File: config.mk
export PLATFORM = asap7
export DESIGN_NAME = mdu_seq
export DESIGN_NICKNAME = d
export VERILOG_FILES = /design/src/rtl/mdu_seq.sv
export SDC_FILE = /design/constraint.sdc
export NUM_CORES = 1
export LEC_CHECK = 0
export BUFFER_PORTS_ARGS = -buffer_cell BUFx3_ASAP7_75t_R
export CORE_ASPECT_RATIO = 0.6
export CORE_MARGIN = 1.2
export CORE_UTILIZATION = 30
export CORNER = BC
export DETAILED_ROUTE_END_ITERATION = 8
export PLACE_DENSITY = 0.53
export SLEW_MARGIN = 20
export SYNTH_ARGS = -nofsm -noshare
export SYNTH_HDL_FRONTEND = slang
export SYNTH_SLANG_ARGS = --single-unit
File: constraint.sdc
# times in ps, capacitances in fF
create_clock -name clk -period 580 [get_ports clk]
set_input_delay 116 -clock clk [delete_from_list [all_inputs] [get_ports clk]]
set_output_delay 116 -clock clk [all_outputs]
set_load 0.5 [all_outputs]
File: src/rtl/mdu_seq.sv
// mdu_seq: iterative RV32M multiply/divide sequencer.
// Computes one bit per cycle on operand magnitudes, then applies a sign fix.
// Divide-by-zero and signed-overflow divides skip the iteration entirely.
module mdu_seq #(
  parameter int WIDTH     = 32,
  parameter int CNT_WIDTH = 6
) (
  input  logic             clk,
  input  logic             rst,
  input  logic             start,
  input  logic [2:0]       op,
  input  logic [WIDTH-1:0] SrcA,
  input  logic [WIDTH-1:0] SrcB,
  output logic             busy,
  output logic             done,
  output logic [WIDTH-1:0] Result
);

  typedef enum logic [1:0] {IDLE, CALC, FIX, DONE} state_t;

  state_t               state, state_next;
  logic [2:0]           op_q;
  logic                 neg_q;
  logic [WIDTH-1:0]     opnd_q;   // multiplicand or divisor magnitude
  logic [WIDTH-1:0]     hi_q;     // product high half / partial remainder
  logic [WIDTH-1:0]     lo_q;     // multiplier bits / dividend-then-quotient
  logic [CNT_WIDTH-1:0] cnt_q;

  // Operand decode at start time
  logic             accept, a_signed, b_signed, sign_a, sign_b;
  logic             div_zero, div_ovf, special, neg_d;
  logic [WIDTH-1:0] mag_a, mag_b, special_res;

  // Iteration and sign-fix datapath
  logic [WIDTH:0]     mul_sum, div_shift, div_diff;
  logic [2*WIDTH-1:0] prod, prod_fix;
  logic [WIDTH-1:0]   div_sel, fix_res;

  assign busy = (state == CALC) || (state == FIX);
  assign done = (state == DONE);

  // Decode operands, signs and special cases presented with start
  always_comb begin
    // NOTE: every signal gets a default first so no path leaves it unassigned (no latch).
    special_res = '1;
    accept   = start && ((state == IDLE) || (state == DONE));
    a_signed = op[2] ? !op[0] : (op[1:0] != 2'b11);
    b_signed = op[2] ? !op[0] : !op[1];
    sign_a   = a_signed && SrcA[WIDTH-1];
    sign_b   = b_signed && SrcB[WIDTH-1];
    mag_a    = sign_a ? -SrcA : SrcA;
    mag_b    = sign_b ? -SrcB : SrcB;
    div_zero = (SrcB == '0);
    div_ovf  = op[2] && !op[0] && (SrcA == {1'b1, {(WIDTH-1){1'b0}}}) && (SrcB == '1);
    special  = op[2] && (div_zero || div_ovf);
    neg_d    = (op[2] && op[1]) ? sign_a : (sign_a ^ sign_b);
    if (div_zero)
      special_res = op[1] ? SrcA : '1;
    else if (div_ovf)
      special_res = op[1] ? '0 : SrcA;
  end

  // One shift-add / shift-subtract step and the final sign correction
  always_comb begin
    mul_sum   = {1'b0, hi_q} + (lo_q[0] ? {1'b0, opnd_q} : '0);
    div_shift = {hi_q, lo_q[WIDTH-1]};
    div_diff  = div_shift - {1'b0, opnd_q};
    prod      = {hi_q, lo_q};
    prod_fix  = neg_q ? -prod : prod;
    div_sel   = op_q[1] ? hi_q : lo_q;
    if (op_q[2])
      fix_res = neg_q ? -div_sel : div_sel;
    else if (op_q[1:0] == 2'b00)
      fix_res = prod_fix[WIDTH-1:0];
    else
      fix_res = prod_fix[2*WIDTH-1:WIDTH];
  end

  // State register
  always_ff @(posedge clk) begin
    // NOTE: sequential state uses non-blocking assignments so all registers update together.
    if (rst) state <= IDLE;
    else     state <= state_next;
  end

  // Next-state logic
  always_comb begin
    state_next = state;
    case (state)
      IDLE: if (start) state_next = special ? DONE : CALC;
      CALC: if (cnt_q == CNT_WIDTH'(1)) state_next = FIX;
      FIX:  state_next = DONE;
      DONE: state_next = start ? (special ? DONE : CALC) : IDLE;
      default: state_next = IDLE;
    endcase
  end

  // Datapath registers: operand capture, iteration, result load
  always_ff @(posedge clk) begin
    // NOTE: the datapath is reset too, so Result and accumulators read as zero after reset.
    if (rst) begin
      op_q   <= '0;
      neg_q  <= 1'b0;
      opnd_q <= '0;
      hi_q   <= '0;
      lo_q   <= '0;
      cnt_q  <= '0;
      Result <= '0;
    end else if (accept) begin
      op_q   <= op;
      neg_q  <= neg_d;
      opnd_q <= op[2] ? mag_b : mag_a;
      hi_q   <= '0;
      lo_q   <= op[2] ? mag_a : mag_b;
      cnt_q  <= CNT_WIDTH'(WIDTH);
      if (special) Result <= special_res;
    end else if (state == CALC) begin
      cnt_q <= cnt_q - 1'b1;
      if (op_q[2]) begin
        hi_q <= div_diff[WIDTH] ? div_shift[WIDTH-1:0] : div_diff[WIDTH-1:0];
        lo_q <= {lo_q[WIDTH-2:0], ~div_diff[WIDTH]};
      end else begin
        {hi_q, lo_q} <= {mul_sum, lo_q[WIDTH-1:1]};
      end
    end else if (state == FIX) begin
      Result <= fix_res;
    end
  end

endmodule

Word-level counts from Yosys, hierarchy flattened
Cells that the tools add are included.
{"block": "totals", "regBits": 140, "latch_bits": 0, "mem_bits_rw": 0, "rom_bits": 0, "inputBits": 70, "out_inout_bits": 34, "word_cells": 83, "memories": 0}
{"block": "classes", "addsub": 7, "n_mul": 0, "div_mod_pow": 0, "order_cmp": 0, "n_eq_ne": 11, "n_shift": 0, "muxes": 33, "bitwise": 2, "n_reduce_logical": 21}
{"op": "32-bit 2-to-1 mux", "n": 22}
{"op": "32-bit negation", "n": 3}
{"op": "32-bit equality test (second input constant)", "n": 2}
{"op": "64-bit 2-to-1 mux", "n": 1}
{"op": "64-bit negation", "n": 1}
{"op": "32-bit by 32-bit adder with 33-bit output", "n": 1}
{"op": "33-bit by 32-bit subtractor with 33-bit output", "n": 1}
{"op": "32-bit logical NOT", "n": 1}
{"op": "6-bit 2-to-1 mux", "n": 2}
{"op": "1-bit logical AND", "n": 8}
{"op": "2-bit 2-to-1 mux", "n": 4}
{"op": "2-bit case mux with 4 select lines", "n": 1}
{"op": "6-bit by 1-bit equality test with 1-bit output (second input constant)", "n": 1}
{"op": "2-bit inequality test (second input constant)", "n": 3}
{"op": "6-bit by 1-bit subtractor with 6-bit output (second input constant)", "n": 1}
{"op": "2-bit equality test (second input constant)", "n": 2}
{"op": "2-bit logical NOT", "n": 2}
{"op": "2-bit by 1-bit inequality test with 1-bit output (second input constant)", "n": 2}
{"op": "2-bit nonzero test", "n": 2}
{"op": "1-bit logical OR", "n": 3}
{"op": "1-bit 2-to-1 mux", "n": 3}
{"op": "3-bit AND reduction", "n": 1}
{"op": "2-bit by 1-bit equality test with 1-bit output (second input constant)", "n": 1}
{"op": "1-bit logical NOT", "n": 2}
{"op": "other kinds (4)", "n": 4}

Depth between registers and ports, before layout
Gate-level depths: netlist of run 1.
{"block": "logic_depth", "depth_word": 9, "ltp_mapped": 18, "depth_no_buf": 12}

Worst setup path after synthesis of run 1
No wires, ideal clock.
{"block": "synth_timing", "path_kind": "reg-to-reg", "startpoint": "register lo_q[0]", "endpoint": "register hi_q[29]", "setup_ps": 15.2, "arrival_ps": 447.0, "required_ps": 564.8, "setup_slack_ps": 117.9, "stages_incl_launch_ff": 19, "n_path_buf": 6, "period_less_slack_ps": 462.1, "cell_sequence": "DFFHQNx1 -> BUFx2 -> BUFx2 -> BUFx2 -> BUFx2 -> BUFx2 -> BUFx2 -> OR3x1 -> FAx1 -> INVx1 -> AO21x1 -> AO221x1 -> AO31x2 -> AO21x1 -> OA222x2 -> OA21x2 -> OA21x2 -> XOR2x2 -> OA211x2"}
{"block": "synth_via", "elab_chain_cells": 3}
{"element": "start: declaration", "line": "26", "text": "logic [WIDTH-1:0] lo_q;"}
{"element": "start signal: assignment", "line": "114", "text": "lo_q <= op[2] ? mag_a : mag_b;"}
{"element": "start signal: assignment", "line": "121", "text": "lo_q <= {lo_q[WIDTH-2:0], ~div_diff[WIDTH]};"}
{"element": "start signal: assignment", "line": "123", "text": "{hi_q, lo_q} <= {mul_sum, lo_q[WIDTH-1:1]};"}
{"element": "32-bit 2-to-1 mux", "line": "65", "text": "mul_sum = {1'b0, hi_q} + (lo_q[0] ? {1'b0, opnd_q} : '0);"}
{"element": "32-bit by 32-bit adder with 33-bit output", "line": "65"}
{"element": "32-bit 2-to-1 mux", "line": "119", "text": "if (op_q[2]) begin"}
{"element": "end signal: assignment", "line": "120", "text": "hi_q <= div_diff[WIDTH] ? div_shift[WIDTH-1:0] : div_diff[WIDTH-1:0];"}
{"element": "end signal: assignment", "line": "123"}
{"element": "end: declaration", "line": "25", "text": "logic [WIDTH-1:0] hi_q;"}
Every way passes these cells.
A chain may end at the register's enable or synchronous reset.

Worst setup path in the final report of run 1
{"block": "layout_timing", "startpoint": "register lo_q[0]", "endpoint": "register Result[27]"}
{"block": "layout_via", "elab_chain_cells": 7, "word_cells_on_any_way": 10, "classes_between": "add/sub: 2; mux: 8"}
{"element": "64-bit negation / 32-bit 2-to-1 mux (equally long branches)", "line": "69, 70"}
{"element": "64-bit 2-to-1 mux / 32-bit negation (equally long branches)", "line": "69, 72"}
{"element": "32-bit 2-to-1 mux (on tied branches)", "line": "73, 72"}
{"element": "32-bit 2-to-1 mux *", "line": "71", "text": "if (op_q[2])"}
{"element": "32-bit 2-to-1 mux *", "line": "125", "text": "end else if (state == FIX) begin"}
{"element": "32-bit 2-to-1 mux *", "line": "117", "text": "end else if (state == CALC) begin"}
{"element": "32-bit 2-to-1 mux *", "line": "109", "text": "end else if (accept) begin"}
{"element": "end signal: assignment", "line": "116", "text": "if (special) Result <= special_res;"}
{"element": "end signal: assignment", "line": "126", "text": "Result <= fix_res;"}
{"element": "end: declaration", "line": "16", "text": "output logic [WIDTH-1:0] Result"}
Mark *: on every way between the ends. The rest lies on a longest branch, timed or not. The select of a mux whose other input is x is not followed.

==> metrics.md, run 1 <==
| Metric | Value |
|---|---|
| Core area | `925 um2` |
| Power density cells | `about 8000 nW/um2` |
| CTS tree | `built` |
| DP HPWL | `around 8000 um` |
| CTS root buf | `BUFx8` |
| All-layer global routing usage | `10.5%` |
| Hold EP | `Result[25]` |
| FFs w/ async S/R, synth | `0%` |
| Min-Delay Path Depth | `1` |
| RSZ-0062 raised after global routing | `false` |
| Worst Tran Pin Value | `237 ps` |
| P_leak | `209 nW` |
| Largest net degree at the start of global routing | `64` |
| Syn_area_per_cell | `roughly 0.12 um2` |
| Final Instance Count excl. Fillers | `around 2600` |
| Final hold vios | `0` |
| Max FO, Critical Path | `36` |
| Peak VDD IR | `3.82 mV` |
| First-pass GRT wire length | `13700 um` |
| Drt total wl | `9960 um` |
| FF+latch count, synth | `140` |
| Reg2Reg Setup Slack | `134 ps` |
| Critical path class | `reg -> reg` |
| Critical path endpoint category | `flop` |
| Crit path cell chain | `AND4x1 -> AND5x1 -> AND4x1 -> AND5x1 -> AND3x1 -> AO21x1 -> XNOR2x2 -> OA211x2 -> AO221x1 -> OAI22x1` |
| Synth-to-layout area growth | `4.14%` |
| Cell Count Post-Placement | `2570` |
| Worst Min Path Start | `Result[25]` |
| CTS Buffer Depth | `2` |
| Drt wl/cell | `between 3 and 4 um` |
| Slew headroom | `approximately 26%` |
| N_diodes | `0` |
| Grt ovf | `0` |
| Post-Synthesis Cells | `approximately 2400` |
| Initial core utilization | `slightly above 30%` |
| Ys flop type | `DFFHQNx1` |
| Top Ports | `104` |
| Core Rows | `between 80 and 90` |
| CTS buffer count | `17` |
| Max Clock Freq | `2240 MHz` |
| CP peak stage delay | `86 ps` |
| Residual DRC | `0` |
| Fin area | `slightly below 300 um2` |
| Worst r2r dst | `Result[27]` |
| Status | `finished, final reports clean` |
| Synthesized Nets | `2508` |
| Hold buffer count at cts | `0` |
| Critical Path RT | `~630 ps` |
| RR Startpoint | `lo_q[0]` |
| Post-CTS setup buffers | `0` |
| Setup TNS | `0 ps` |
| Die width | `about 42 um` |
| Slew Limit Fails | `0` |
| Clock Sinks | `140` |
| Cells on worst reg2reg path | `10` |
| Final Setup Violations | `0` |
| Total number of vias | `about 25000` |
| # Max-Cap Violations | `0` |
| Post-Syn Area | `between 200 and 300 um2` |
| Drt via density | `9.48` |
| Router iterations before antenna repair | `4` |
| Clk pin slew, worst setup/hold paths | `approximately 12 ps` |
| Startpoint Class | `flop` |
| Area after DPL | `282 um2` |
| Synth warnings | `1` |
| Die area | `1090 um2` |
| Die H | `about 26 um` |
| Netlist cell types | `between 40 and 50` |
| Share of post-route cells with drive strength above 1 | `44.3%` |
| Clock Latency Late Sink | `69 ps` |
| Seq/Total Area, Yosys | `roughly 15%` |
| Total power after layout | `between 0.002 and 0.0025 W` |
| Port Buffers | `103` |
| Clk_skew | `about 11 ps` |
| Routability congestion estimate | `between 0.6 and 0.7` |
| Most common cell after layout, fill and taps aside | `AO21x1` |
| Crit path max-delay cell type | `DFFHQNx2` |
| Net count, final | `2443` |
| Most frequent cells in the layout | `AO21x1, XNOR2x2, AND2x2` |
| Drt first-iter violations | `about 650` |
| Tcrit/Tclk final | `approximately 77%` |
| Hold Crit Class | `reg -> reg` |
| Number of routed nets with antenna violations | `0` |
| Fin crit period | `446 ps` |
| Gates resized, CTS repair | `0` |
| H-tree Lvls | `4` |
| WHS | `35.7 ps` |
| Vias in the first global route | `20200` |
| CP Data Arrival Time | `497 ps` |
## cells in the mapped netlist (all sizes together), types with 48 or more instances
master	n	area (um2)
OA21	122	12.5
OA211	84	9.80
INV	128	5.60
OR3	97	8.49
OR2	90	7.87
AO221	48	7.00
AO21	280	24.5
OAI21	68	7.93
BUF	213	15.7
AND2	209	18.3
DFFHQN	140	40.8
XNOR2	254	40.7
NOR2	85	7.49
AND3	105	9.19
MAJ	48	6.30
NAND2	122	10.8
## sequential cells by signal, summed over array words and instances (netlist names)
name	count
opnd_q	32
neg_q	1
op_q	3
lo_q	32
state	2
hi_q	32
Result	32
cnt_q	6
## area by class of cell
cell class	count	area (um2)
tap	218	6.36
sequential	140	40.9
inverter	128	5.60
multi-input combinational	1955	218
fill	4254	633
clock buffer	21	6.69
timing repair buffer	129	11.5
clock inverter	11	2.76
## metrics by stage
step	utilization (%)	setup WS [ps]
2_1_floorplan	-	118
3_5_place_dp	30.5	106
4_1_cts	31.6	135
5_1_grt	31.6	128
3_3_place_gp	30.5	109
6_report	31.6	134
## kinds of logic after synthesis
family	synth area share [%]
AO/OA/AOI/OAI	32.1
adder cells (fa/ha/maj)	2.39
buffers and inverters	7.61
XOR/XNOR	16.5
flip-flops	14.6
AND/OR/NAND/NOR	26.7
## how the worst max path moves through the flow
stage / start / end / slack, ps / cells after the start
CTS: lo_q[0] / Result[27] / 135 / 10
global placement: SrcA[0] / Result[11] / 109 / 12
detailed placement: SrcA[0] / Result[11] / 106 / 12
floorplan: lo_q[0] / hi_q[29] / 118 / 18
finish: lo_q[0] / Result[27] / 134 / 10
global route: lo_q[0] / Result[27] / 128 / 10
## critical path: cells and delay by family, from the launching register on
kind / cells / cell delay [ps]
AO/OA/AOI/OAI: 4 / 75
AND/OR/NAND/NOR: 5 / 233
flip-flops: 1 / 86
XOR/XNOR: 1 / 25
## metal layers
metal  vias to the layer above  wire [um]  part of all wire, %  GRT usage [%]
M7                           -          0                    0              0
M2                       13800       4440                   45           28.8
M3                        2158       3650                   37           15.6
M1                        8526          -                    -              -
M6                           0         16                 0.16          0.152
M5                           6        135                  1.4           1.13
M4                         178       1710                   17           6.56
## power by group
part | internal (W) | leakage [nW] | switching (W)
Sequential | 0.000419 | 22.9 | 0.000117
Combinational | 0.000668 | 178 | 0.000589
Clock | 0.000355 | 7.85 | 0.000218
Total | 0.00144 | 209 | 0.000924
(Power assumes the default switching activity.)
==> run 2, diff against run 1 <==
- clock period: 580 -> 430 ps (I/O delays scaled with it)
==> metrics.md, run 2 (synthesis gave the netlist of run 1 again) <==
| Metric | Value |
|---|---|
| Status | `finished, final reports clean` |
| Max Clock Freq | `2460 MHz (+9.8%)` |
| CP Data Arrival Time | `457 ps (-40 ps)` |
| Clock Latency Late Sink | `68 ps (about the same)` |
| Post-CTS setup buffers | `0 (unchanged)` |
| Drt first-iter violations | `656 (+0.77%)` |
| WL M4 | `1870 um (+9.3%)` |
| Power density cells | `10900 nW/um2 (+34%)` |
| Clock Sinks | `140 (unchanged)` |
| Final Setup Violations | `0 (unchanged)` |
| Most common cell after layout, fill and taps aside | `AO21x1` |
| Core Rows | `87 (unchanged)` |
| P_leak | `220 nW (+5.1%)` |
| Die width | `41.9 um (unchanged)` |
| Critical Path RT | `481 ps (-150 ps)` |
| Hold buffer count at cts | `0 (unchanged)` |
| WHS | `35.9 ps (+0.226 ps)` |
| Die H | `26.1 um (unchanged)` |
| First-pass GRT wire length | `14200 um (+3.6%)` |
| Number of routed nets with antenna violations | `0 (unchanged)` |
| Final Instance Count excl. Fillers | `2692 (+3.5%)` |
| Residual DRC | `0 (unchanged)` |
| Final hold vios | `0 (unchanged)` |
| Clk pin slew, worst setup/hold paths | `11 ps (about the same)` |
| DP HPWL | `8310 um (+5.7%)` |
| Startpoint Class | `flop` |
| Slew headroom | `45.8% (+20 points)` |
| N_diodes | `0 (unchanged)` |
| CTS root buf | `BUFx8` |
| Port Buffers | `103 (unchanged)` |
| Critical path endpoint category | `flop` |
| Cell Count Post-Placement | `2661 (+3.5%)` |
| Critical path class | `reg -> reg` |
| Synth-to-layout area growth | `6.59%` |
| Share of post-route cells with drive strength above 1 | `46.4% (+2.1 points)` |
| Tcrit/Tclk final | `94.4% (+18 points)` |
| Vias in the first global route | `20800 (+3.0%)` |
| Gates resized, CTS repair | `0 (unchanged)` |
| Drt via density | `9.52 (+0.40%)` |
| CTS Buffer Depth | `2 (unchanged)` |
| Routability congestion estimate | `0.648 (+1.3%)` |
| M2 WL | `4530 um (+1.9%)` |
| CTS buffer count | `17 (unchanged)` |
| Clk_skew | `10.4 ps (-0.852 ps)` |
| Die area | `1090 um2 (unchanged)` |
| Router iterations before antenna repair | `4 (unchanged)` |
| Largest net degree at the start of global routing | `59 (-7.8%)` |
| Cells on worst reg2reg path | `10 (unchanged)` |
| Slew Limit Fails | `0 (unchanged)` |
| Grt ovf | `0 (unchanged)` |
| Total number of vias | `25600 (+3.9%)` |
| Max FO, Critical Path | `12 (-67%)` |
| CTS tree | `built` |
| Drt total wl | `10400 um (+4.2%)` |
| Top Ports | `104 (unchanged)` |
| Worst Tran Pin Value | `173 ps (-63.9 ps)` |
| Fillers | `4281 (+0.63%)` |
| H-tree Lvls | `4 (unchanged)` |
| # Max-Cap Violations | `0 (unchanged)` |
| Peak VDD IR | `5.77 mV (+51%)` |
| Net count, final | `2534 (+3.7%)` |
| Drt wl/cell | `3.85 um (+0.68%)` |
| Fin crit period | `406 ps (-40.0 ps)` |
| Core area | `925 um2 (unchanged)` |
| M3 Wirelength | `3800 um (+4.2%)` |
| Initial core utilization | `30.3% (unchanged)` |
| Setup TNS | `0 ps (unchanged)` |
| Hold Crit Class | `reg -> reg` |
| RSZ-0062 raised after global routing | `false` |
| Most frequent cells in the layout | `AO21x1, XNOR2x2, BUFx3` |
| Min-Delay Path Depth | `1 (unchanged)` |
| All-layer global routing usage | `11.0% (+0.41 points)` |
-- run 2: cell types whose count changed in the layout (fill, tap and decap cells not counted), sizes merged --
cell	change
CKINVDC	-7
BUF	+93
INV	+4
-- run 2: final timing paths --
path	startpoint	end	slack [ps]
worst max-delay path	lo_q[0]	Result[27]	24
worst min-delay path	Result[6]	Result[6]	36
worst max register to register	lo_q[0]	Result[27]	24
worst min register to register	Result[6]	Result[6]	36
-- run 2: final cells by class --
type	instances	area [um2]	share of cell area, %
Tap cell	218	6.36	2.13
Clock buffer	23	7.29	2.44
Timing Repair Buffer	220	19.7	6.60
Inverter	128	5.60	1.87
Multi-Input combinational cell	1955	218	73.0
Clock inverter	8	0.758	0.254
Sequential cell	140	40.9	13.7
-- run 2: per-stage QoR --
stage | setup slack [ps] | cell area (um2) | power (W) | utilization (%)
floorplan | 3.94 | 280 | 0.00216 | -
global placement | 15.3 | 291 | 0.00245 | 31.4
detailed placement | 7.60 | 291 | 0.00245 | 31.4
CTS | 36.3 | 299 | 0.00322 | 32.3
global route | 30.0 | 299 | 0.00332 | 32.3
finish | 24.1 | 299 | 0.00325 | 32.3
-- run 2: report_power, final --
part | switching (W) | leakage [nW] | total [W] | internal (W)
clock network | 0.000272 | 7.96 | 0.000778 | 0.000505
logic | 0.000899 | 189 | 0.00183 | 0.000933
registers | 0.0000807 | 22.9 | 0.000645 | 0.000564
-- run 2: routing by layer --
layer / GRT usage, % / vias up / share of wire, %
M6: 0.213 / 0 / 0.25
M7: 0 / - / 0
M3: 16.3 / 2350 / 37
M2: 29.8 / 14400 / 44
M4: 6.97 / 192 / 18
M5: 0.999 / 10 / 1.3
M1: - / 8707 / -
-- run 2: critical path: stages, from the launching register on --
cell and delay, ps:
DFFHQNx2 58, AND4x1 31, AND5x1 57, AND4x1 59, AND5x1 49, AND3x1 24
AO21x1 17, XNOR2x2 25, OA211x2 22, AO221x1 24, OAI22x1 11
==> run 3, diff against run 2 <==
- CORE_UTILIZATION: 30 -> 35
- PLACE_DENSITY: 0.53 -> 0.59
==> metrics.md, run 3 (synthesis gave the netlist of run 1 again) <==
| Metric | Value |
|---|---|
| Clock Sinks | `140 (unchanged)` |
| CTS buffer count | `17 (unchanged)` |
| Hold buffer count at cts | `0 (unchanged)` |
| RSZ-0062 raised after global routing | `false` |
| Startpoint Class | `flop` |
| Fin crit period | `397 ps (-8.59 ps)` |
| Final hold vios | `0 (unchanged)` |
| Core Rows | `80 (-8.0%)` |
| CTS tree | `built` |
| Pre-CTS setup slack | `13.1 ps (+5.52 ps)` |
| Clock share of power | `24.8% (+0.9 points)` |
| Die area | `946 um2 (-13%)` |
| Most frequent cells in the layout | `AO21x1, XNOR2x2, AND2x2` |
| Switch Pwr | `0.00126 W (+0.73%)` |
| Drt wl/cell | `3.69 um (-4.1%)` |
| Crit path cell chain | `BUFx6f -> INVx1 -> BUFx6f -> AND5x1 -> OR3x1 -> NAND3x1 -> NOR2x1 -> AO221x1 -> AO21x1 -> XNOR2x2 -> AO221x1 -> OA31x2` |
| Largest net degree at the start of global routing | `60 (+1.7%)` |
| All-layer global routing usage | `12.0% (+1.0 points)` |
| Slew headroom | `35.3% (-11 points)` |
| First-pass GRT wire length | `13700 um (-3.5%)` |
| Synth-to-layout area growth | `6.96%` |
| Core area | `787 um2 (-15%)` |
| CP peak stage delay | `58 ps (about the same)` |
| Setup TNS | `0 ps (unchanged)` |
| Crit path max-delay cell type | `DFFHQNx2` |
| Drt via density | `9.45 (-0.69%)` |
| Number of routed nets with antenna violations | `0 (unchanged)` |
| N_diodes | `0 (unchanged)` |
| P_leak | `220 nW (+0.10%)` |
| Register share of total power | `19.8% (about the same)` |
| Hold Crit Class | `reg -> reg` |
| Drt total wl | `9870 um (-4.8%)` |
| Die H | `24.3 um (-6.7%)` |
| Vias in the first global route | `20800 (-0.038%)` |
| Routability congestion estimate | `0.647 (-0.14%)` |
| Final Setup Violations | `0 (unchanged)` |
| Total power after layout | `0.00327 W (+0.61%)` |
| Switching portion of total power | `38.5% (+0.043 points)` |
| Peak VDD IR | `4.00 mV (-31%)` |
| Router iterations before antenna repair | `4 (unchanged)` |
| Tcrit/Tclk final | `92.4% (-2.0 points)` |
| Status | `finished, final reports clean` |
| Clock Latency Late Sink | `67 ps (about the same)` |
| # Max-Cap Violations | `0 (unchanged)` |
| CTS Buffer Depth | `2 (unchanged)` |
| Total number of vias | `25300 (-1.4%)` |
| Post-CTS setup buffers | `0 (unchanged)` |
| CTS root buf | `BUFx8` |
| Max Clock Freq | `2520 MHz (+2.2%)` |
| CP Data Arrival Time | `451 ps (-6 ps)` |
| Most common cell after layout, fill and taps aside | `AO21x1` |
| Share of post-route cells with drive strength above 1 | `46.3% (about the same)` |
| Initial core utilization | `35.6% (+5.3 points)` |
| Drt first-iter violations | `569 (-13%)` |
| Gates resized, CTS repair | `0 (unchanged)` |
| Critical path class | `reg -> reg` |
| Pint | `0.00201 W (+0.54%)` |
| Net count, final | `2531 (-0.12%)` |
| Clk pin slew, worst setup/hold paths | `12 ps (about the same)` |
| Critical path endpoint category | `flop` |
| Clk_skew | `10.9 ps (+0.527 ps)` |
| Grt ovf | `0 (unchanged)` |
| Comb pwr share | `55.4% (-0.9 points)` |
| Die width | `38.9 um (-7.0%)` |
| DP HPWL | `7900 um (-5.0%)` |
| Max FO, Critical Path | `29 (+17)` |
| Residual DRC | `0 (unchanged)` |
| H-tree Lvls | `4 (unchanged)` |
| Slew Limit Fails | `0 (unchanged)` |
| Port Buffers | `103 (unchanged)` |
| Critical Path RT | `483 ps (+3 ps)` |
| Power density cells | `10900 nW/um2 (+0.27%)` |
| Worst setup margin | `32.7 ps (+8.59 ps)` |
| Reg2Reg Setup Slack | `33 ps (+9 ps)` |
| Top Ports | `104 (unchanged)` |
| Worst Tran Pin Value | `207 ps (+33.9 ps)` |
| WHS | `35.7 ps (-0.181 ps)` |
==> run 3: metal layers <==
layer	wire length, um	up-vias	track usage (%)
M1	-	8702	-
M2	4020	13800	32.0
M3	3650	2499	18.1
M4	1960	203	7.63
M5	190	26	1.50
M6	52	0	0.376
M7	0	-	0
==> run 3: cell type report <==
type	count	area, um2
multi-input cells	1955	218
repair buffers	217	19.6
fillers	3779	488
flip-flops and latches	140	40.9
clock buffers	22	7.29
clock inverters	10	2.43
well taps	201	5.86
inverters	128	5.60
==> run 3: critical path: cells and delay by family, from the launching register on <==
kind                      cells  cell delay, ps
and+or+nand+nor               4              92
buffers and inverters         3              98
DFF                           1              58
AOI/OAI and AO/OA             4              81
xor gates and xnor gates      1              23
==> run 3: metrics by stage <==
stage,cell area [um2],cells,util [%]
floorplan,280,2436,-
global placement,290,2641,36.8
detailed placement,290,2641,36.8
CTS,300,2673,38.1
global route,300,2673,38.1
finish,300,2673,38.1
==> run 3: path summary, 6_finish.rpt <==
kind,startpoint,to,cells after the start
min reg2reg,Result[26],Result[26],1
max reg2reg,lo_q[0],hi_q[30],12
min,Result[26],Result[26],1
max,lo_q[0],hi_q[30],12
==> run 3: power by group through the flow <==
stage / logic (W) / registers, W / clock network, W
after CTS: 0.00178 / 0.000646 / 0.000814
after global placement: 0.00177 / 0.000660 / 0
after detailed placement: 0.00178 / 0.000661 / 0
after floorplan: 0.00155 / 0.000612 / 0
after global routing: 0.00185 / 0.000651 / 0.000831
final: 0.00181 / 0.000649 / 0.000812
